The PDK used here is ASAP7 with modified .lib files: the timing, capacitance and power values were changed, while the .lef, .gds and wire RC files are unchanged. All results below are for the modified .lib, and differ from what the original PDK gives.

### src/rtl/strobe_pulse_gen_if.sv
// Trigger/config/strobe bundle between the camera-rate generator and the strobe pulse stage.
// master drives trigger and configuration; slave (the pulse generator) returns strobe and status.
interface strobe_pulse_gen_if #(
    parameter int CNT_W  = 32,
    parameter int MISS_W = 16
);
    logic              trig_in;
    logic              enable;
    logic [15:0]       divisor;
    logic [CNT_W-1:0]  delay_cycles;
    logic [CNT_W-1:0]  width_cycles;
    logic              strobe_out;
    logic              busy;
    logic [MISS_W-1:0] missed_cnt;

    modport master (
        output trig_in, enable, divisor, delay_cycles, width_cycles,
        input  strobe_out, busy, missed_cnt
    );

    modport slave (
        input  trig_in, enable, divisor, delay_cycles, width_cycles,
        output strobe_out, busy, missed_cnt
    );
endinterface

### src/rtl/strobe_pulse_gen.sv
// Fires one delayed, fixed-width strobe on every Nth camera trigger edge and counts
// triggers that land while a strobe sequence is still in flight.
//
// state | meaning
// IDLE  | waiting for an accepted trigger edge; divider advances here only
// DELAY | counting down the latched phase delay
// PULSE | strobe_out high, counting down the latched width
module strobe_pulse_gen #(
    parameter int CNT_W  = 32,
    parameter int MISS_W = 16
) (
    input  logic               clk,
    input  logic               reset,
    strobe_pulse_gen_if.slave  bus
);
    typedef enum logic [1:0] {IDLE, DELAY, PULSE} state_t;

    localparam logic [CNT_W-1:0]  CNT_ONE  = CNT_W'(1);
    localparam logic [MISS_W-1:0] MISS_ONE = MISS_W'(1);

    state_t            state;
    logic              trig_prev;
    logic [15:0]       div_cnt;
    logic [CNT_W-1:0]  cnt;
    logic [CNT_W-1:0]  width_l;
    logic              strobe_q;
    logic [MISS_W-1:0] missed_q;
    logic              trig_edge;
    logic [15:0]       eff_div;

    assign trig_edge = bus.trig_in & ~trig_prev;
    assign eff_div   = (bus.divisor == 16'd0) ? 16'd1 : bus.divisor;

    always_ff @(posedge clk) begin
        if (reset) begin
            state     <= IDLE;
            trig_prev <= 1'b1;
            div_cnt   <= 16'd0;
            cnt       <= '0;
            width_l   <= '0;
            strobe_q  <= 1'b0;
            missed_q  <= '0;
        end else begin
            trig_prev <= bus.trig_in;
            case (state)
                IDLE: begin
                    if (!bus.enable) begin
                        div_cnt <= 16'd0;
                    end else if (trig_edge) begin
                        // >= lets a divisor lowered mid-count fire on the next edge
                        if (div_cnt >= eff_div - 16'd1) begin
                            div_cnt <= 16'd0;
                            width_l <= bus.width_cycles;
                            if (bus.width_cycles != '0) begin
                                if (bus.delay_cycles == '0) begin
                                    state    <= PULSE;
                                    cnt      <= bus.width_cycles - CNT_ONE;
                                    strobe_q <= 1'b1;
                                end else begin
                                    state <= DELAY;
                                    cnt   <= bus.delay_cycles - CNT_ONE;
                                end
                            end
                        end else begin
                            div_cnt <= div_cnt + 16'd1;
                        end
                    end
                end
                DELAY: begin
                    if (cnt == '0) begin
                        state    <= PULSE;
                        cnt      <= width_l - CNT_ONE;
                        strobe_q <= 1'b1;
                    end else begin
                        cnt <= cnt - CNT_ONE;
                    end
                end
                PULSE: begin
                    if (cnt == '0) begin
                        state    <= IDLE;
                        strobe_q <= 1'b0;
                    end else begin
                        cnt <= cnt - CNT_ONE;
                    end
                end
                default: begin
                    state    <= IDLE;
                    strobe_q <= 1'b0;
                end
            endcase
            // edges while in flight are lost, including one in the final PULSE cycle
            if (state != IDLE && trig_edge && missed_q != '1) begin
                missed_q <= missed_q + MISS_ONE;
            end
        end
    end

    assign bus.strobe_out = strobe_q;
    assign bus.busy       = (state != IDLE);
    assign bus.missed_cnt = missed_q;
endmodule

### src/flat_wrapper.sv
// flat-port wrapper written by rule: the top's interface ports become plain ports
module strobe_pulse_gen_flat 
#(
    parameter int CNT_W  = 32,
    parameter int MISS_W = 16
)
  (clk, reset, bus_trig_in, bus_enable, bus_divisor, bus_delay_cycles, bus_width_cycles, bus_strobe_out, bus_busy, bus_missed_cnt);
  strobe_pulse_gen_if #(.CNT_W(CNT_W), .MISS_W(MISS_W)) bus_i ();
  input  logic clk;
  input  logic reset;
  input wire logic [$bits(bus_i.trig_in)-1:0] bus_trig_in;
  input wire logic [$bits(bus_i.enable)-1:0] bus_enable;
  input wire logic [$bits(bus_i.divisor)-1:0] bus_divisor;
  input wire logic [$bits(bus_i.delay_cycles)-1:0] bus_delay_cycles;
  input wire logic [$bits(bus_i.width_cycles)-1:0] bus_width_cycles;
  output wire logic [$bits(bus_i.strobe_out)-1:0] bus_strobe_out;
  output wire logic [$bits(bus_i.busy)-1:0] bus_busy;
  output wire logic [$bits(bus_i.missed_cnt)-1:0] bus_missed_cnt;
  assign bus_i.trig_in = bus_trig_in;
  assign bus_i.enable = bus_enable;
  assign bus_i.divisor = bus_divisor;
  assign bus_i.delay_cycles = bus_delay_cycles;
  assign bus_i.width_cycles = bus_width_cycles;
  assign bus_strobe_out = bus_i.strobe_out;
  assign bus_busy = bus_i.busy;
  assign bus_missed_cnt = bus_i.missed_cnt;
  strobe_pulse_gen #(.CNT_W(CNT_W), .MISS_W(MISS_W)) u_core (.clk(clk), .reset(reset), .bus(bus_i));
endmodule
### config.mk
export PLATFORM = asap7
export DESIGN_NAME = strobe_pulse_gen_flat
export DESIGN_NICKNAME = d
export VERILOG_FILES = /design/src/rtl/strobe_pulse_gen_if.sv /design/src/rtl/strobe_pulse_gen.sv /design/src/flat_wrapper.sv
export SDC_FILE = /design/constraint.sdc
export NUM_CORES = 1
export LEC_CHECK = 0
export ABC_AREA = 1
export ABC_CLOCK_PERIOD_IN_PS = 785
export BUFFER_PORTS_ARGS = -buffer_cell BUFx2_ASAP7_75t_R
export CORE_UTILIZATION = 31
export CORNER = WC
export CTS_CLUSTER_SIZE = 24
export DETAILED_ROUTE_END_ITERATION = 8
export HOLD_SLACK_MARGIN = 12.0
export MAX_ROUTING_LAYER = M5
export PLACE_DENSITY = 0.55
export RECOVER_POWER = 50
export SLEW_MARGIN = 20
export SYNTH_ARGS = -nofsm -noshare
export SYNTH_HDL_FRONTEND = slang
export SYNTH_SLANG_ARGS = --single-unit
export WC_NLDM_LIB_FILES = /design/modified/asap7sc7p5t_AO_RVT_SS_nldm_211120.lib /design/modified/asap7sc7p5t_INVBUF_RVT_SS_nldm_220122.lib /design/modified/asap7sc7p5t_OA_RVT_SS_nldm_211120.lib /design/modified/asap7sc7p5t_SIMPLE_RVT_SS_nldm_211120.lib /design/modified/asap7sc7p5t_SEQ_RVT_SS_nldm_220123.lib
### constraint.sdc
# times in ps, capacitances in fF
create_clock -name clk -period 785 [get_ports clk]
set_clock_uncertainty 10 [all_clocks]
set_input_delay 235.5 -clock clk [delete_from_list [all_inputs] [get_ports clk]]
set_output_delay 235.5 -clock clk [all_outputs]
set_load 0.5 [all_outputs]
### asap7_excerpts/config.mk
# Excerpt of asap7/config.mk
# The design's config.mk overrides what is set with ?=.
export DONT_USE_CELLS          = *x1p*_ASAP7* *xp*_ASAP7*
export DONT_USE_CELLS          += SDF* ICG*
export PLACE_DENSITY ?= 0.60
export MIN_ROUTING_LAYER       ?= M2
export MIN_CLK_ROUTING_LAYER   ?= M4
export MAX_ROUTING_LAYER       ?= M7
### asap7_excerpts/tech.lef
# Excerpt of asap7/lef/asap7_tech_1x_201209.lef
LAYER M1
  TYPE ROUTING ;
  DIRECTION VERTICAL ;
  PITCH 0.036 ;
  WIDTH 0.018 ;
END M1
LAYER M2
  TYPE ROUTING ;
  DIRECTION HORIZONTAL ;
  WIDTH 0.018 ;
  PITCH 0.045 0.036 ;
END M2
LAYER M3
  TYPE ROUTING ;
  DIRECTION VERTICAL ;
  PITCH 0.036 ;
  WIDTH 0.018 ;
END M3
LAYER M4
  TYPE ROUTING ;
  DIRECTION HORIZONTAL ;
  PITCH 0.048 ;
  WIDTH 0.024 ;
END M4
LAYER M5
  TYPE ROUTING ;
  DIRECTION VERTICAL ;
  PITCH 0.048 ;
  WIDTH 0.024 ;
END M5
LAYER M6
  TYPE ROUTING ;
  DIRECTION HORIZONTAL ;
  PITCH 0.064 ;
  WIDTH 0.032 ;
END M6
LAYER M7
  TYPE ROUTING ;
  DIRECTION VERTICAL ;
  PITCH 0.064 ;
  WIDTH 0.032 ;
  TYPE ROUTING ;
  DIRECTION VERTICAL ;
END M7
# Excerpt of asap7/lef/asap7sc7p5t_28_R_1x_220121a.lef
SITE asap7sc7p5t
  CLASS CORE ;
  SIZE 0.054 BY 0.270 ;
END asap7sc7p5t
### asap7_excerpts/setRC.tcl
# Excerpt of asap7/setRC.tcl
# kohm/um and fF/um, for estimates until the routed wires are extracted.
set_layer_rc -layer M2 -resistance 4.62311E-02 -capacitance 1.84542E-01
set_layer_rc -layer M3 -resistance 3.63251E-02 -capacitance 1.53955E-01
set_layer_rc -layer M4 -resistance 2.03083E-02 -capacitance 1.89434E-01
set_layer_rc -layer M5 -resistance 1.93005E-02 -capacitance 1.71593E-01
set_layer_rc -layer M6 -resistance 1.18619E-02 -capacitance 1.76146E-01
set_layer_rc -layer M7 -resistance 1.25311E-02 -capacitance 1.47030E-01
set_wire_rc -signal -resistance 3.23151E-02 -capacitance 1.73323E-01
set_wire_rc -clock -resistance 5.13971E-02 -capacitance 1.44549E-01
### asap7_excerpts/modified/cells.lib
/* modified .lib (not the original values) */
/* An excerpt, not the whole library; the values are the modified ones that the flow read. Cells:
   for some kinds of gate, the type with the most instances after synthesis (run 1). It also covers
   part of the worst setup path after synthesis (run 1). Some of that path's arcs have their delay
   table, with only the index points near the path's slews and loads. Further tables are examples,
   with their first few index points only. All files have the units and conditions of the first.
   Everything else is left out. */
/* /design/modified/asap7sc7p5t_AO_RVT_SS_nldm_211120.lib (modified) */
library (asap7sc7p5t_AO_RVT_SS_nldm_211120) {
  delay_model : table_lookup;
  capacitive_load_unit (1,ff);
  leakage_power_unit : "1pW";
  time_unit : "1ps";
  voltage_unit : "1V";
  nom_voltage : 0.63;
  lu_table_template (delay_template_7x7_x1) {
    variable_1 : input_net_transition;
    variable_2 : total_output_net_capacitance;
  }
  cell (AO21x1_ASAP7_75t_R) {
    area : 0.08748;
    leakage_power () {
      value : 877.564;
    }
    pin (Y) {
      direction : output;
      function : "(A1 * A2) + (B)";
      max_capacitance : 46.08;
      timing () {
        related_pin : "A1";
        timing_sense : positive_unate;
        timing_type : combinational;
        cell_rise (delay_template_7x7_x1) {
          index_1 ("5, 10, 20");
          index_2 ("0.72, 1.44");
          values ( \
            "18.8884, 22.9077", \
            "19.855, 23.8767", \
            "21.7245, 25.7199" \
          );
        }
      }
    }
    pin (A1) {
      direction : input;
      capacitance : 0.704873;
    }
    pin (A2) {
      direction : input;
      capacitance : 0.723705;
    }
    pin (B) {
      direction : input;
      capacitance : 0.724923;
    }
  }
}
/* /design/modified/asap7sc7p5t_INVBUF_RVT_SS_nldm_220122.lib (modified) */
library (asap7sc7p5t_INVBUF_RVT_SS_nldm_211120) {
  lu_table_template (delay_template_7x7_x1) {
    variable_1 : input_net_transition;
    variable_2 : total_output_net_capacitance;
  }
  cell (BUFx12f_ASAP7_75t_R) {
    area : 0.26244;
    pin (Y) {
      direction : output;
      function : "A";
      max_capacitance : 368.64;
      timing () {
        related_pin : "A";
        timing_sense : positive_unate;
        timing_type : combinational;
        cell_fall (delay_template_7x7_x1) {
          index_1 ("5, 10, 20");
          index_2 ("5.76, 11.52");
          values ( \
            "18.4796, 21.2027", \
            "19.8889, 22.5958", \
            "22.6663, 25.3813" \
          );
        }
      }
    }
    pin (A) {
      direction : input;
      capacitance : 2.56743;
    }
  }
  cell (BUFx2_ASAP7_75t_R) {
    area : 0.0729;
    leakage_power () {
      value : 1037.25;
    }
    pin (Y) {
      direction : output;
      function : "A";
      max_capacitance : 92.16;
    }
    pin (A) {
      direction : input;
      capacitance : 0.59767;
    }
  }
  cell (INVx1_ASAP7_75t_R) {
    area : 0.04374;
    leakage_power () {
      value : 601.084;
    }
    pin (Y) {
      direction : output;
      function : "!A";
      max_capacitance : 46.08;
      timing () {
        related_pin : "A";
        timing_sense : negative_unate;
        timing_type : combinational;
        cell_rise (delay_template_7x7_x1) {
          index_1 ("5, 10, 20");
          index_2 ("2.88, 5.76");
          values ( \
            "18.8642, 33.4284", \
            "20.296, 34.8395", \
            "23.1593, 37.6857" \
          );
        }
      }
    }
    pin (A) {
      direction : input;
      capacitance : 0.711882;
    }
  }
}
/* /design/modified/asap7sc7p5t_OA_RVT_SS_nldm_211120.lib (modified) */
library (asap7sc7p5t_OA_RVT_SS_nldm_211120) {
  lu_table_template (delay_template_7x7_x1) {
    variable_1 : input_net_transition;
    variable_2 : total_output_net_capacitance;
  }
  cell (OAI21x1_ASAP7_75t_R) {
    area : 0.11664;
    leakage_power () {
      value : 1011.88;
    }
    pin (Y) {
      direction : output;
      function : "(!A1 * !A2) + (!B)";
      max_capacitance : 46.08;
      timing () {
        related_pin : "A2";
        timing_sense : negative_unate;
        timing_type : combinational;
        cell_rise (delay_template_7x7_x1) {
          index_1 ("10, 20, 40");
          index_2 ("5.76, 11.52");
          values ( \
            "36.8377, 64.533", \
            "38.8257, 66.5629", \
            "42.6692, 70.4239" \
          );
        }
      }
    }
    pin (A1) {
      direction : input;
      capacitance : 0.966546;
    }
    pin (A2) {
      direction : input;
      capacitance : 0.821905;
    }
    pin (B) {
      direction : input;
      capacitance : 1.09751;
    }
  }
}
/* /design/modified/asap7sc7p5t_SIMPLE_RVT_SS_nldm_211120.lib (modified) */
library (asap7sc7p5t_SIMPLE_RVT_SS_nldm_211120) {
  lu_table_template (delay_template_7x7_x1) {
    variable_1 : input_net_transition;
    variable_2 : total_output_net_capacitance;
  }
  power_lut_template (power_template_7x7_x1) {
    variable_1 : input_transition_time;
    variable_2 : total_output_net_capacitance;
  }
  cell (AND2x2_ASAP7_75t_R) {
    area : 0.08748;
    leakage_power () {
      value : 1829.35;
    }
    pin (Y) {
      direction : output;
      function : "(A * B)";
      max_capacitance : 92.16;
      internal_power () {
        related_pin : "B";
        rise_power (power_template_7x7_x1) {
          index_1 ("5, 10, 20");
          index_2 ("1.44, 2.88, 5.76");
          values ( \
            "0.106913, 0.111571, 0.115709", \
            "0.105605, 0.109955, 0.114206", \
            "0.102871, 0.1069, 0.110913" \
          );
        }
      }
    }
    pin (A) {
      direction : input;
      capacitance : 0.519095;
    }
    pin (B) {
      direction : input;
      capacitance : 0.56885;
    }
  }
  cell (AND3x2_ASAP7_75t_R) {
    area : 0.10206;
    pin (Y) {
      direction : output;
      function : "(A * B * C)";
      max_capacitance : 92.16;
      timing () {
        related_pin : "A";
        timing_sense : positive_unate;
        timing_type : combinational;
        cell_rise (delay_template_7x7_x1) {
          index_1 ("10, 20, 40");
          index_2 ("1.44, 2.88, 5.76");
          values ( \
            "24.3962, 28.3708, 35.0845", \
            "26.0058, 29.9783, 36.6177", \
            "29.8109, 33.7755, 40.4203" \
          );
        }
      }
    }
    pin (A) {
      direction : input;
      capacitance : 0.635759;
    }
    pin (B) {
      direction : input;
      capacitance : 0.590999;
    }
    pin (C) {
      direction : input;
      capacitance : 0.628978;
    }
  }
  cell (MAJx2_ASAP7_75t_R) {
    area : 0.13122;
    leakage_power () {
      value : 1883.45;
    }
    pin (Y) {
      direction : output;
      function : "(A * B) + (A * C) + (B * C)";
      max_capacitance : 92.16;
      timing () {
        related_pin : "A";
        timing_sense : positive_unate;
        timing_type : combinational;
        cell_rise (delay_template_7x7_x1) {
          index_1 ("5, 10");
          index_2 ("1.44, 2.88, 5.76");
          values ( \
            "22.197, 26.3196, 33.4589", \
            "23.2648, 27.3759, 34.5239" \
          );
        }
      }
    }
    pin (A) {
      direction : input;
      capacitance : 0.539204;
    }
    pin (B) {
      direction : input;
      capacitance : 1.01484;
    }
    pin (C) {
      direction : input;
      capacitance : 0.856142;
    }
  }
  cell (NAND2x1_ASAP7_75t_R) {
    area : 0.08748;
    leakage_power () {
      value : 407.96;
    }
    pin (Y) {
      direction : output;
      function : "(!A) + (!B)";
      max_capacitance : 46.08;
      timing () {
        related_pin : "B";
        timing_sense : negative_unate;
        timing_type : combinational;
        cell_rise (delay_template_7x7_x1) {
          index_1 ("5, 10, 20, 40");
          index_2 ("0.72, 1.44");
          values ( \
            "7.05341, 9.84418", \
            "7.95783, 10.7806", \
            "10.0024, 12.7222", \
            "13.1701, 16.751" \
          );
        }
        cell_fall (delay_template_7x7_x1) {
          index_1 ("5, 10, 20, 40");
          index_2 ("0.72, 1.44, 2.88");
          values ( \
            "5.15767, 7.00815, 10.6805", \
            "6.09666, 7.93195, 11.5546", \
            "7.78181, 9.87308, 13.4934", \
            "10.0447, 12.9164, 17.4373" \
          );
        }
      }
      internal_power () {
        related_pin : "B";
        rise_power (power_template_7x7_x1) {
          index_1 ("5, 10");
          index_2 ("0.72, 1.44, 2.88");
          values ( \
            "0.128512, 0.132532, 0.135456", \
            "0.123234, 0.128267, 0.131753" \
          );
        }
      }
    }
    pin (A) {
      direction : input;
      capacitance : 0.897152;
    }
    pin (B) {
      direction : input;
      capacitance : 0.896711;
    }
  }
  cell (NOR2x1_ASAP7_75t_R) {
    area : 0.08748;
    leakage_power () {
      value : 770.942;
    }
    pin (Y) {
      direction : output;
      function : "(!A * !B)";
      max_capacitance : 46.08;
      timing () {
        related_pin : "A";
        timing_sense : negative_unate;
        timing_type : combinational;
        cell_rise (delay_template_7x7_x1) {
          index_1 ("5, 10");
          index_2 ("0.72, 1.44, 2.88");
          values ( \
            "15.4786, 20.6402, 30.8508", \
            "17.2902, 22.4902, 32.7427" \
          );
        }
      }
    }
    pin (A) {
      direction : input;
      capacitance : 1.29748;
    }
    pin (B) {
      direction : input;
      capacitance : 1.3188;
    }
  }
  cell (OR3x1_ASAP7_75t_R) {
    area : 0.08748;
    leakage_power () {
      value : 733.061;
    }
    pin (Y) {
      direction : output;
      function : "(A) + (B) + (C)";
      max_capacitance : 46.08;
      timing () {
        related_pin : "A";
        timing_sense : positive_unate;
        timing_type : combinational;
        cell_rise (delay_template_7x7_x1) {
          index_1 ("5, 10, 20");
          index_2 ("0.72, 1.44, 2.88");
          values ( \
            "16.7482, 20.9911, 29.1214", \
            "18.2665, 22.5303, 30.6989", \
            "21.2945, 25.5356, 33.6114" \
          );
        }
      }
    }
    pin (A) {
      direction : input;
      capacitance : 0.560163;
    }
    pin (B) {
      direction : input;
      capacitance : 0.521121;
    }
    pin (C) {
      direction : input;
      capacitance : 0.521652;
    }
  }
  cell (XOR2x2_ASAP7_75t_R) {
    area : 0.16038;
    leakage_power () {
      value : 1876.17;
    }
    pin (Y) {
      direction : output;
      function : "(A * !B) + (!A * B)";
      max_capacitance : 92.16;
      timing () {
        related_pin : "A";
        timing_sense : positive_unate;
        timing_type : combinational;
        when : "!B";
        cell_rise (delay_template_7x7_x1) {
          index_1 ("5, 10, 20");
          index_2 ("1.44, 2.88, 5.76");
          values ( \
            "25.5933, 30.3238, 38.4745", \
            "26.7218, 31.4422, 39.5871", \
            "28.6659, 33.3861, 41.5179" \
          );
        }
      }
    }
    pin (A) {
      direction : input;
      capacitance : 1.11838;
    }
    pin (B) {
      direction : input;
      capacitance : 1.18953;
    }
  }
}
/* /design/modified/asap7sc7p5t_SEQ_RVT_SS_nldm_220123.lib (modified) */
library (asap7sc7p5t_SEQ_RVT_SS_nldm_220123) {
  lu_table_template (delay_template_7x7) {
    variable_1 : input_net_transition;
    variable_2 : total_output_net_capacitance;
  }
  power_lut_template (passive_power_template_7x1) {
    variable_1 : input_transition_time;
  }
  cell (DFFHQNx1_ASAP7_75t_R) {
    area : 0.2916;
    leakage_power () {
      value : 2014.87;
    }
    pin (QN) {
      direction : output;
      function : "IQN";
      max_capacitance : 46.08;
      timing () {
        related_pin : "CLK";
        timing_sense : non_unate;
        timing_type : rising_edge;
        cell_rise (delay_template_7x7) {
          index_1 ("5, 10");
          index_2 ("0.72, 1.44");
          values ( \
            "48.2255, 53.5743", \
            "49.4903, 54.8355" \
          );
        }
      }
    }
    pin (CLK) {
      direction : input;
      capacitance : 0.620827;
      internal_power () {
        when : "(!D * !QN)";
        fall_power (passive_power_template_7x1) {
          index_1 ("5, 10, 20");
          values ( \
            "0.370068, 0.368343, 0.364984" \
          );
        }
      }
    }
    pin (D) {
      direction : input;
      capacitance : 0.729369;
    }
    ff (IQN,IQNN) {
      clocked_on : "CLK";
      next_state : "!D";
    }
  }
}
# results with the modified .lib
**After elaboration in Yosys (flattened, before gate mapping)**

Cells that the tools add are included.

- Bits in registers: 100
- Latch bits: 0
- Memory bits (writable): 0
- Bits in read-only memories: 0
- Input bits: 84
- Memories: 0

- $add $sub $neg: 7
- Multiply operators: 0
- Divide/modulo/power cells: 0
- Order comparisons: 1
- Eq/ne operators: 12
- Shift operators: 0
- Mux-type cells: 28
- Bitwise logic cells: 2
- Reductions and logical operators: 14

Operators by type and width:

| operator | count |
|---|---|
| 32-bit 2-to-1 mux | 7 |
| 32-bit by 1-bit subtractor with 32-bit output, second input constant | 4 |
| 32-bit one-hot mux with 3 select lines | 1 |
| 32-bit zero test | 2 |
| 16-bit 2-to-1 mux | 4 |
| 16-bit by 1-bit adder with 16-bit output, second input constant | 2 |
| 32-bit nonzero test | 1 |
| 16-bit greater-or-equal comparator | 1 |
| 16-bit zero test | 1 |
| 16-bit != test, second input constant | 1 |
| 16-bit by 1-bit subtractor with 16-bit output, second input constant | 1 |
| 2-bit 2-to-1 mux | 7 |
| 2-bit by 1-bit != test with 1-bit output, second input constant | 7 |
| 6-bit AND reduction | 2 |
| 1-bit 2-to-1 mux | 7 |
| 7-bit AND reduction | 1 |
| 2-bit one-hot mux with 3 select lines | 1 |
| 2-bit != test, second input constant | 2 |
| 4-bit AND reduction | 1 |
| 1-bit one-hot mux with 3 select lines | 1 |
| 3-bit nonzero test | 1 |
| 2-bit by 1-bit == test with 1-bit output, second input constant | 1 |
| 2-bit == test, second input constant | 1 |
| 1-bit logical AND | 2 |
| 5 further kinds | 5 |

**Depth between registers and ports, before layout**

Gate-level depths: netlist (run 1).

- Depth in word-level cells: 8
- Depth in mapped cells: 23
- Depth with buffers taken out: 22

**Worst setup path after synthesis (run 1)**

OpenSTA, ideal clock, no wires.

- Kind: input to register
- Start: input bus_divisor[11]
- End: register u_core.width_l[28]
- Setup time: 19.3 ps
- Data arrival time: 613.5 ps
- Path slack: 142.2 ps
- Stages on the path: 21
- Path through: INVx1 > AND2x2 > AND2x2 > NAND2x1 > OAI21x1 > INVx3 > NAND3x2 > INVx2 > NAND2x1 > NAND3x1 > NAND2x2 > AND3x4 > AND2x4 > NAND2x2 > NAND2x2 > AND3x2 > BUFx12f > INVx8 > BUFx12f > NAND2x1 > AND3x2

- Cells in the longest elaborated chain, start to end: 5

RTL lines:

| what | line | RTL |
|---|---|---|
| from (decl) | flat_wrapper.sv:13 | `input wire logic [$bits(bus_i.divisor)-1:0] bus_divisor;` |
| 16-bit zero test | strobe_pulse_gen.sv:32 | `assign eff_div = (bus.divisor == 16'd0) ? 16'd1 : bus.divisor;` |
| 16-bit 2-to-1 mux * | strobe_pulse_gen.sv:32 |  |
| 16-bit by 1-bit subtractor with 16-bit output * | strobe_pulse_gen.sv:51 | `if (div_cnt >= eff_div - 16'd1) begin` |
| 16-bit greater-or-equal comparator * | strobe_pulse_gen.sv:51 |  |
| 4-bit AND reduction (no source line) * | -- |  |
| to (signal assigned) | strobe_pulse_gen.sv:53 | `width_l <= bus.width_cycles;` |
| to (decl) | strobe_pulse_gen.sv:25 | `logic [CNT_W-1:0] width_l;` |

Mark *: on every way between the ends. The rest lies on a longest branch, timed or not.
A chain may end at the register's enable or synchronous reset.

**Final worst setup path (run 1)**

- Start: input bus_divisor[13]
- End: register u_core.cnt[23]

- Cells in the longest elaborated chain, start to end: 6

RTL lines:

| what | line | RTL |
|---|---|---|
| 16-bit zero test | strobe_pulse_gen.sv:32 |  |
| 16-bit 2-to-1 mux * | strobe_pulse_gen.sv:32 |  |
| 16-bit by 1-bit subtractor with 16-bit output * | strobe_pulse_gen.sv:51 |  |
| 16-bit greater-or-equal comparator * | strobe_pulse_gen.sv:51 |  |
| 2-bit by 1-bit != test with 1-bit output (no source line) * | -- |  |
| 6-bit AND reduction (no source line) * | -- |  |
| to (signal assigned) | strobe_pulse_gen.sv:57 | `cnt <= bus.width_cycles - CNT_ONE;` |
| to (signal assigned) | strobe_pulse_gen.sv:61 | `cnt <= bus.delay_cycles - CNT_ONE;` |
| to (signal assigned) | strobe_pulse_gen.sv:72 | `cnt <= width_l - CNT_ONE;` |
| to (decl) | strobe_pulse_gen.sv:24 | `logic [CNT_W-1:0] cnt;` |

Marks and branches as above.

**Cells and area after synthesis (run 1), for the excerpt's cell types**

Instances and area:

| cell type | count | area of all instances (um^2) |
|---|---|---|
| NAND2x1 | 312 | 27.294 |
| INVx1 | 175 | 7.654 |
| AND2x2 | 150 | 13.122 |
| DFFHQNx1 | 100 | 29.160 |
| AO21x1 | 42 | 3.674 |
| XOR2x2 | 41 | 6.576 |
| AND3x2 | 40 | 4.082 |
| OAI21x1 | 28 | 3.266 |
| BUFx2 | 24 | 1.750 |
| NOR2x1 | 7 | 0.612 |
| BUFx12f | 4 | 1.050 |
| OR3x1 | 4 | 0.350 |
| MAJx2 | 3 | 0.394 |
| types not in the excerpt (27) | 346 | 41.743 |
| total | 1,276 | 140.726 |

**Cell delays on the worst setup path before layout (run 1)**

OpenSTA, ideal clock, no wires.

- Kind: input to register
- Input arrival: 235.5 ps

Arc by arc:

| cell type | timing arc | transitions | input transition (ps) | fanout | output load (fF) | cell delay (ps) |
|---|---|---|---|---|---|---|
| INVx1 | A->Y | fall->rise | 0.0 | 2 | 2.91 | 17.6 |
| AND2x2 | B->Y | rise->rise | 35.4 | 1 | 0.57 | 20.6 |
| AND2x2 | B->Y | rise->rise | 7.9 | 2 | 1.46 | 17.4 |
| NAND2x1 | B->Y | rise->fall | 11.2 | 2 | 1.78 | 9.0 |
| OAI21x1 | A2->Y | fall->rise | 12.2 | 6 | 6.28 | 39.8 |
| INVx3 | A->Y | rise->fall | 75.1 | 7 | 11.04 | 37.3 |
| NAND3x2 | A->Y | fall->rise | 41.0 | 4 | 4.60 | 21.6 |
| INVx2 | A->Y | rise->fall | 30.0 | 1 | 0.90 | 10.3 |
| NAND2x1 | B->Y | fall->rise | 9.7 | 1 | 1.17 | 9.7 |
| NAND3x1 | A->Y | rise->fall | 15.4 | 1 | 1.85 | 10.3 |
| NAND2x2 | B->Y | fall->rise | 15.2 | 2 | 2.17 | 10.5 |
| AND3x4 | B->Y | rise->rise | 15.0 | 2 | 2.00 | 23.9 |
| AND2x4 | A->Y | rise->rise | 11.5 | 1 | 1.74 | 16.2 |
| NAND2x2 | A->Y | rise->fall | 8.5 | 2 | 2.26 | 7.6 |
| NAND2x2 | A->Y | fall->rise | 10.2 | 2 | 2.49 | 11.5 |
| AND3x2 | A->Y | rise->rise | 15.9 | 1 | 2.57 | 28.5 |
| BUFx12f | A->Y | rise->rise | 18.4 | 6 | 9.13 | 22.0 |
| INVx8 | A->Y | rise->fall | 14.2 | 5 | 9.49 | 10.7 |
| BUFx12f | A->Y | fall->fall | 12.3 | 10 | 8.97 | 22.0 |
| NAND2x1 | B->Y | fall->rise | 12.2 | 1 | 0.64 | 8.1 |
| AND3x2 | A->Y | rise->rise | 16.6 | 1 | 0.73 | 23.5 |

- Data arrival time: 613.5 ps
- Required time: 755.7 ps
- Path slack: 142.2 ps

# results with the modified .lib
==> results of run 1 <==
## cell usage after synthesis, types with 21 or more instances
master	count
AO21x1	42
XOR2x2	41
AND2x2	150
NAND3x1	78
INVx1	175
BUFx2	24
XNOR2x2	25
NAND2x1	312
AND4x1	26
DFFHQNx1	100
OAI21x1	28
AOI21x1	39
AND3x1	95
OA21x2	21
AND3x2	40
## layer usage
layer | GRT usage (%) | vias to the layer above | part of all wire, %
M7 | - | - | 0
M5 | 1.95 | 0 | 3.0
M1 | - | 4229 | -
M4 | 1.13 | 64 | 5.0
M6 | - | 0 | 0
M3 | 13.7 | 319 | 47
M2 | 16.8 | 5405 | 45
## cells in the final DEF, fill, tap and decap left out, drive strengths merged
master / count
AOI211: 1
AND5: 4
OR2: 1
AOI22: 6
OA21: 21
OR4: 2
NAND3: 80
XNOR2: 25
AOI21: 39
OR3: 4
AO22: 2
MAJ: 3
OA211: 4
BUF: 128
INV: 188
NAND2: 319
AND2: 153
AO21: 43
CKINVDC: 1
AO32: 1
NOR2: 7
XOR2: 41
AND3: 136
DFFHQN: 100
OAI21: 28
OAI22: 3
AND4: 26
## worst register-to-register path, delay by kind of cell (launching register included)
kind	cells	stage delay (ps)
simple gates	9	316
flops	1	75
buf+inv	2	95
compound gates	2	37
## kinds of logic (layout without fill, tap and decap cells)
kind of cell               Yosys count  after routing
and+or+nand+nor                    732            732
buffers and inverters              227            317
AOI/OAI and AO/OA                  148            148
DFF                                100            100
xor gates and xnor gates            66             66
adders and majority gates            3              3
## where the power goes
part	switching (mW)	internal, mW
combinational	0.0223	0.0134
sequential	0.000175	0.0975
clock	0.0562	0.0355
total	0.0787	0.146
## worst paths after layout
kind                                          startpoint                  endpoint  cells past startpoint
worst min register to register  u_core.bus.missed_cnt[3]  u_core.bus.missed_cnt[3]                      2
worst min-delay path            u_core.bus.missed_cnt[3]  u_core.bus.missed_cnt[3]                      2
worst max-delay path                     bus_divisor[13]            u_core.cnt[23]                     23
worst max register to register             u_core.cnt[0]            u_core.cnt[11]                     13
## registers in the layout, indices dropped and copies added, names as in the netlist
signal	cells
u_core.bus.missed_cnt	16
u_core.state	2
u_core.bus.strobe_out	1
u_core.width_l	32
u_core.div_cnt	16
u_core.trig_prev	1
u_core.cnt	32
## layout make-up
| type | count | share of cell area (%) |
|---|---|---|
| clock buffers | 14 | 1.81 |
| inverters | 187 | 5.56 |
| multi-input cells | 949 | 64.7 |
| well taps | 156 | 2.98 |
| repair buffers | 114 | 5.59 |
| clock inverters | 2 | 0.258 |
| flip-flops and latches | 100 | 19.1 |
==> impl_metrics.toml, run 1 <==
[run_status]
status = "finished clean"

[timing]
slew_headroom_pct = 30.6
hold_ws_ps = 51.6
rsz0062_at_grt = "no"
fin_crit_ps = 710
tns_ps = 0
hold_violations = 0
fin_ws_ps = 75.4
fin_crit_sh_pct = 90.4
drv_slew = 0
finalSetupViolations = 0
tightest_slew_ps = 222
fmax_mhz = 1410

[cells_and_area]
diodes = 0
syn_to_final_growth_pct = 8.55
final_util_pct = 34.1
register_area_um2 = 29.2
fillCellCount = 2251
fin_area_um2 = 153
multi_input_area_um2 = 98.9
layoutNonFillerInstCount = 1522
finalNetCount = 1445
layout-drive-gt1-share_pct = 31.9

[clocking]
clk_pin_slew_ps = 26
postCtsSetupBuffers = 0
clock_latency_ps = 68
ctsResizeCount = 0
root_buffer = "BUFx8"
tritoncts = "done"
cts_max_level = 3
clock_path_buffers = 2
numCtsBuffers = 9
cts-hold-fix-buffers = 0
cts.sinks = 100

[setup_path]
crit_required_ps = 822
cp_data_arrival_time_ps = 747
crit_type = "in2reg"
startpoint_type = "input port"
cp_num_buf_inv = 7
ff2ff_setup_slack_ps = 234
critical-path-max-stage-delay_ps = 70
cp_slowest_cell = "INVx1"
cp-end-kind = "flip-flop"
crit_chain = "BUFx2, INVx1, AND2x2, AND2x4, INVx3, OAI21x1, INVx1, NAND3x2, INVx2, NAND2x1, NAND3x1, NAND2x2, AND3x4, AND2x4, NAND2x1, NAND2x2, NAND2x1, NAND2x2, NAND2x2, INVx3, BUFx6f, NAND2x1, AOI21x1"
crit_family = "simple AND/OR/NAND/NOR gates"
path_max_fanout = 21

[global_route]
grt.total_usage_pct = 8.98
overflow = 0
grt_pass1_wl_um = 4740
grt_max_degree = 47
grt_pass1_vias = 9415

[worst_hold_path]
hold_path_class = "reg2reg"

[route]
wl_m3_um = 1440
via_per_inst = 6.58
routed_wl_um = 3070
drc_errors = 0
drt_pass1_iterations = 4
m4WireLength_um = 154
drt-wirelength-per-cell_um = 2.02
initialDrtViolationCount = 141
wl_m2_um = 1380
num_vias = 10000
ant_nets = 0

[logic_synthesis]
yosysSeqAreaShare_pct = 20.7
synthSimpleGateAreaFrac_pct = 51.1
synthCells = 1276
synth_top_flop_cell = "DFFHQNx1"
synthTopCellsByArea = "DFFHQNx1 (21%), NAND2x1 (19%), AND2x2 (9.3%)"
synth.largest_area_cell = "DFFHQNx1"
synth-seq-cells = 100
synthAdderAreaFrac_pct = 0.280
synth_comb_area_leader = "simple AND/OR/NAND/NOR gates"
synth_top_area_share_pct = 20.7
synth_cell_type_count = 40
syn_nets = 1360
synth_xor_area_share_pct = 7.52
syn_avg_cell_area_um2 = 0.110
synthArstFlopShare_pct = 0
ys_warn_count = 1
synth-compound-area-share_pct = 11.4
syn_area_um2 = 141

[floorplanning]
die_area_um2 = 543
die_y_um = 23.3
die_w_um = 23.3
initial_utilization_pct = 31.4
io_pins = 102
num_rows = 78
core_region_area_um2 = 448

[place]
dp_hpwl_um = 2450
io_buffers = 101
gp_congestion = 0.606
placedCellCount = 1504
pre_cts_ws_ps = 57.5
placed_cell_area_um2 = 150

[pwr]
total_power_mw = 0.226
power_density_mw_per_mm2 = 1480
cellLeakagePower_nw = 1300
vdd_drop_max_uv = 792

[job]
cap_violations = 0
No activity file was read; power rests on OpenSTA's default activity.
==> run 2, diff against run 1 <==
- ABC_AREA: 1 -> not set
- CTS_CLUSTER_SIZE: 24 -> 16
- PLACE_DENSITY: 0.55 -> 0.56
# results with the modified .lib
==> run 2 against run 1 <==
  * The run now ends with slew limit unresolved
  * Register-to-register slack worse by 110 ps
  * Sequential share of layout area is 3.0 points higher
  * Critical endpoint is now u_core.cnt[10]
  * Largest power group unchanged
  * Core utilization is 0.14 points lower
==> impl_metrics.toml, run 2 <==
[setup_path]
cp_data_arrival_time_ps = 765
startpoint_type = "input port"
crit_type = "in2reg"
cp-end-kind = "flip-flop"
crit_required_ps = 843
path_max_fanout = 16
worst-r2r-cell-count = 11
r2r-start = "u_core.state[1]"
crit_start = "bus_divisor[4]"
ff2ff_setup_slack_ps = 126
crit_end = "u_core.cnt[10]"
rr_endpoint = "u_core.div_cnt[15]"

[run_status]
status = "finished, violations left"
violations = "slew limit"

[clocking]
cts_max_level = 3
tritoncts = "done"
clock_latency_ps = 85
cts-hold-fix-buffers = 0
ctsResizeCount = 0
clock_path_buffers = 2
numCtsBuffers = 9
root_buffer = "BUFx4"
postCtsSetupBuffers = 0
clk_pin_slew_ps = 48
cts.sinks = 100

[floorplanning]
die_y_um = 21.8
core_region_area_um2 = 390
io_pins = 102
initial_utilization_pct = 31.2
die_area_um2 = 475
die_w_um = 21.8
num_rows = 73

[route]
routed_wl_um = 2990
drc_errors = 0
ant_nets = 0
num_vias = 9385
drt_pass1_iterations = 4
drt-wirelength-per-cell_um = 2.50
initialDrtViolationCount = 245
via_per_inst = 7.87

[job]
cap_violations = 0

[logic_synthesis]
syn_nets = 1060
synthArstFlopShare_pct = 0
synth_cell_type_count = 43
synth_top_flop_cell = "DFFHQNx1"
synth.largest_area_cell = "DFFHQNx1"
yosysMostFrequentCell = "DFFHQNx1"
synthCells = 976
synthTopCellsByArea = "DFFHQNx1 (24%), XNOR2x2 (7.7%), OA211x2 (5.7%)"
ys_top_cells_by_count = "DFFHQNx1 (100), AND3x1 (73), NAND2x1 (72)"
syn_area_um2 = 122
syn_avg_cell_area_um2 = 0.125
ys_warn_count = 1
yosysSeqAreaShare_pct = 24.0
synth-seq-cells = 100
synth_top_area_share_pct = 24.0

[pwr]
power_density_mw_per_mm2 = 1580
cellLeakagePower_nw = 1150
vdd_drop_max_uv = 1040

[place]
gp_congestion = 0.629
pre_cts_ws_ps = 9.59
io_buffers = 101
dp_hpwl_um = 2300

[cells_and_area]
diodes = 0
fillCellCount = 1899
layout_commonest_cell = "BUFx2"
finalNetCount = 1126
reg_top3 = "u_core.cnt: 32 flops, u_core.width_l: 32 flops"
layout_common_cells = "BUFx2 (135), DFFHQNx1 (100), AND3x1 (73)"
syn_to_final_growth_pct = 8.82
layout-drive-gt1-share_pct = 41.0

[timing]
hold_violations = 0
tns_ps = 0
fmax_mhz = 1410
rsz0062_at_grt = "no"
tightest_slew_ps = 406
drv_slew = 53
fin_crit_ps = 707
finalSetupViolations = 0
fin_ws_ps = 77.9
slew_headroom_pct = -26.9
fin_crit_sh_pct = 90.1

[global_route]
grt.total_usage_pct = 9.76
overflow = 0
grt_max_degree = 53
grt_pass1_vias = 8558
grt_pass1_wl_um = 4560

[worst_hold_path]
hold_path_class = "reg2reg"
==> run 2: cell types whose count changed after synthesis, moves of 22 or more <==
cell      change
OR3x1        +30
NAND3x1      -74
BUFx3        +24
AOI211x1     +23
OR4x1        +28
NAND2x1     -240
INVx1       -113
AND2x2      -106
BUFx2        +26
XNOR2x2      +33
NOR2x1       +27
OA211x2      +55
AND3x1       -22
AND3x2       -40
==> run 2: power by group <==
part	internal (mW)	total, mW	switching, mW
Combinational	0.0125	0.0322	0.0188
Sequential	0.0966	0.0970	0.000182
Clock	0.0186	0.0791	0.0604
==> run 2: how the worst min path moves through the flow <==
stage	startpoint	to	slack, ps	cells after the start
finish	u_core.bus.missed_cnt[0]	u_core.bus.missed_cnt[0]	57	1
detailed placement	u_core.bus.missed_cnt[0]	u_core.bus.missed_cnt[0]	56	1
global placement	u_core.bus.missed_cnt[0]	u_core.bus.missed_cnt[0]	57	1
global route	u_core.bus.missed_cnt[0]	u_core.bus.missed_cnt[0]	61	1
floorplan	u_core.bus.missed_cnt[0]	u_core.bus.missed_cnt[0]	54	1
CTS	u_core.bus.missed_cnt[0]	u_core.bus.missed_cnt[0]	57	1
==> run 2: layout make-up <==
cell class	count	area [µm²]	share of cell area, %
well taps	146	4.26	3.22
multi-input cells	728	82.7	62.5
clock inverters	6	1.74	1.31
repair buffers	140	10.5	7.91
clock buffers	10	1.18	0.893
inverters	63	2.76	2.08
flip-flops and latches	100	29.2	22.1
==> run 2: critical path, cell delays in order <==
cell and delay [ps]:
BUFx2 20, BUFx2 29, OR4x1 79, OR3x1 56, BUFx2 30, AO32x1 44, AOI221x1 29, OAI21x1 20
NAND3x1 12, AO221x1 53, OAI21x1 39, NAND2x1 21, BUFx3 47, OA211x2 41
==> run 2: logic make-up (layout without fill, tap and decap cells) <==
logic type	Yosys count	count (layout)	synth area share, %
AO/OA/AOI/OAI	247	247	25.2
AND/OR/NAND/NOR	381	381	29.7
flip-flops	100	100	24.0
XOR/XNOR	99	99	13.1
buffers and inverters	148	219	7.94
adder cells (fa/ha/maj)	1	1	0.108
==> run 2: routing by layer <==
metal / share of wire [%] / routed length [µm] / track usage, %
M7: 0 / 0 / -
M6: 0 / 0 / -
M5: 2.1 / 64 / 1.53
M4: 6.9 / 206 / 2.06
M3: 48 / 1450 / 14.9
M2: 43 / 1270 / 17.9
==> run 2: metrics by stage <==
stage / instance area (µm²) / hold slack, ps / cells / total power [mW] / util (%)
finish: 132 / 56.7 / 1193 / 0.208 / 33.9
global route: 132 / 60.7 / 1193 / 0.216 / 33.9
CTS: 132 / 57.2 / 1193 / 0.210 / 34.0
detailed placement: 129 / 56.5 / 1177 / 0.134 / 33.2
global placement: 129 / 56.9 / 1177 / 0.134 / 33.2
floorplan: 122 / 54.1 / 976 / 0.122 / -
==> run 3, diff against run 2 <==
- ABC_CLOCK_PERIOD_IN_PS: 785 -> 620
- PLACE_DENSITY: 0.56 -> 0.57
- clock period: 785 -> 620 ps (I/O delays scaled with it)
# results with the modified .lib
==> run 3 against run 2 <==
  * The flow finishes with violations (setup timing)
  * Routed wire length grew 2.6%
  * Worst hold slack lost 0.71 ps
  * Sequential cell count is the same
  * Clock power grew 30%
  * First-iteration DRC count grew 0.82%
  * Setup slack lost 79 ps
  * Global-route usage shrank 0.10 points
  * Sequential power grew 27%
  * Critical path depth shrank 1
  * Die area is the same
  * Combinational power grew 45%
  * Via count grew 5.4%
==> impl_metrics.toml, run 3 (same netlist as run 2, synthesis figures left out) <==
[timing]
finalSetupViolations = 1
rsz0062_at_grt = "yes"
drv_slew = 0
fmax_mhz = 1610
hold_ws_ps = 56.0
fin_crit_sh_pct = 100
tns_ps = -1.32
fin_ws_ps = -1.32
fin_crit_ps = 621
slew_headroom_pct = 36.4
hold_violations = 0
tightest_slew_ps = 204

[route]
ant_nets = 0
drc_errors = 0
initialDrtViolationCount = 247
drt-wirelength-per-cell_um = 2.30
num_vias = 9895
m4WireLength_um = 202
routed_wl_um = 3060
wl_m2_um = 1330
drt_pass1_iterations = 4
wl_m3_um = 1480
top_layer = "M5"
via_per_inst = 7.44

[clocking]
numCtsBuffers = 9
clock_path_buffers = 2
cts.sinks = 100
clock_latency_ps = 88
clk_pin_slew_ps = 47
root_buffer = "BUFx4"
tritoncts = "done"
cts_max_level = 3

[pwr]
p_clk_share_pct = 37.9
seq_power_share_pct = 45.0
switching_share_pct = 39.1
vdd_drop_max_uv = 1310
cellLeakagePower_nw = 1300
power_density_mw_per_mm2 = 1890
p_switching_mw = 0.107
comb_power_share_pct = 17.1
internal_power_mw = 0.165

[run_status]
status = "finished, violations left"
violations = "setup timing"

[cells_and_area]
diodes = 0
layout_commonest_cell = "BUFx2"
layout-drive-gt1-share_pct = 48.7
finalNetCount = 1263
syn_to_final_growth_pct = 18.8
layout_common_cells = "BUFx2 (240), DFFHQNx1 (100), AND3x1 (72)"
reg_top3 = "u_core.cnt: 32 flops, u_core.width_l: 32 flops"

[floorplanning]
num_rows = 73
io_pins = 102
initial_utilization_pct = 31.2
core_region_area_um2 = 390
die_area_um2 = 475
die_w_um = 21.8
die_y_um = 21.8

[place]
gp_congestion = 0.618
dp_hpwl_um = 2360
io_buffers = 101

[worst_hold_path]
worstHoldStart = "u_core.bus.missed_cnt[0]"
hold_path_class = "reg2reg"
worstHoldPathCells = 1
hold_path_end = "u_core.bus.missed_cnt[0]"

[global_route]
grt_max_degree = 47
grt_pass1_wl_um = 4600
grt.total_usage_pct = 9.66
grt_pass1_vias = 9139
overflow = 0

[setup_path]
startpoint_type = "input port"
worst-r2r-cell-count = 11
r2r-start = "u_core.cnt[0]"
cp-end-kind = "flip-flop"
crit_type = "in2reg"
rr_endpoint = "u_core.cnt[10]"
cp_data_arrival_time_ps = 695
path_max_fanout = 6
crit_required_ps = 694
ff2ff_setup_slack_ps = 78

[job]
cap_violations = 0
[run 3: cell type report]
| type | count | area [µm²] |
|---|---|---|
| fillers | 1914 | 245 |
| clock buffers | 9 | 0.919 |
| well taps | 146 | 4.26 |
| flip-flops and latches | 100 | 29.2 |
| clock inverters | 7 | 1.72 |
| multi-input cells | 728 | 83.3 |
| repair buffers | 277 | 22.3 |
| inverters | 63 | 2.78 |
[run 3: worst max-delay path: stages]
cell and delay, ps:
BUFx2 21, BUFx2 30, OR2x2 34, OR3x1 45, OR4x1 71, XNOR2x1 35
AO211x2 28, MAJx2 27, AO221x2 54, BUFx3 27, OA21x2 40, OR3x1 48
OA211x2 43
[run 3: worst max-delay path by stage]
stage / start / endpoint / slack, ps / cells past startpoint
after CTS: bus_divisor[11] / u_core.cnt[8] / 0.9 / 15
after floorplan: bus_divisor[8] / u_core.width_l[19] / -92 / 13
final: bus_divisor[9] / u_core.cnt[13] / -1 / 13
after global placement: bus_divisor[14] / u_core.cnt[12] / -85 / 15
after detailed placement: bus_divisor[14] / u_core.cnt[14] / -88 / 15
after global routing: bus_divisor[11] / u_core.width_l[1] / -7 / 15
[run 3: metrics by stage]
| stage | util (%) | std cells | instance area [µm²] | power (mW) | setup WS (ps) |
|---|---|---|---|---|---|
| floorplan | - | 976 | 122 | 0.154 | -92.3 |
| global placement | 35.8 | 1305 | 139 | 0.174 | -85.2 |
| detailed placement | 35.8 | 1305 | 139 | 0.174 | -87.9 |
| CTS | 36.4 | 1321 | 142 | 0.275 | 0.900 |
| global route | 37.1 | 1330 | 144 | 0.281 | -7.08 |
| finish | 37.1 | 1330 | 144 | 0.273 | -1.32 |
[run 3: power by group through the flow]
stage	logic, mW	registers, mW	clock network, mW
finish	0.0467	0.123	0.103
global route	0.0492	0.123	0.109
CTS	0.0462	0.123	0.106
detailed placement	0.0462	0.128	0
global placement	0.0460	0.128	0
floorplan	0.0256	0.128	0
[run 3: repair_timing]
action	in CTS	in global routing
hold buffers	0	0
cloned	0	5
pin swaps	1	11
resized for setup	0	46
setup buffers	0	4
endpoints found under the setup margin	2	44
[run 3: routing by layer]
layer / vias up / global-route usage [%]
M1: 3935 / -
M2: 5468 / 18.0
M3: 434 / 15.1
M4: 58 / 1.75
M5: 0 / 1.08
M6: 0 / -
M7: - / -
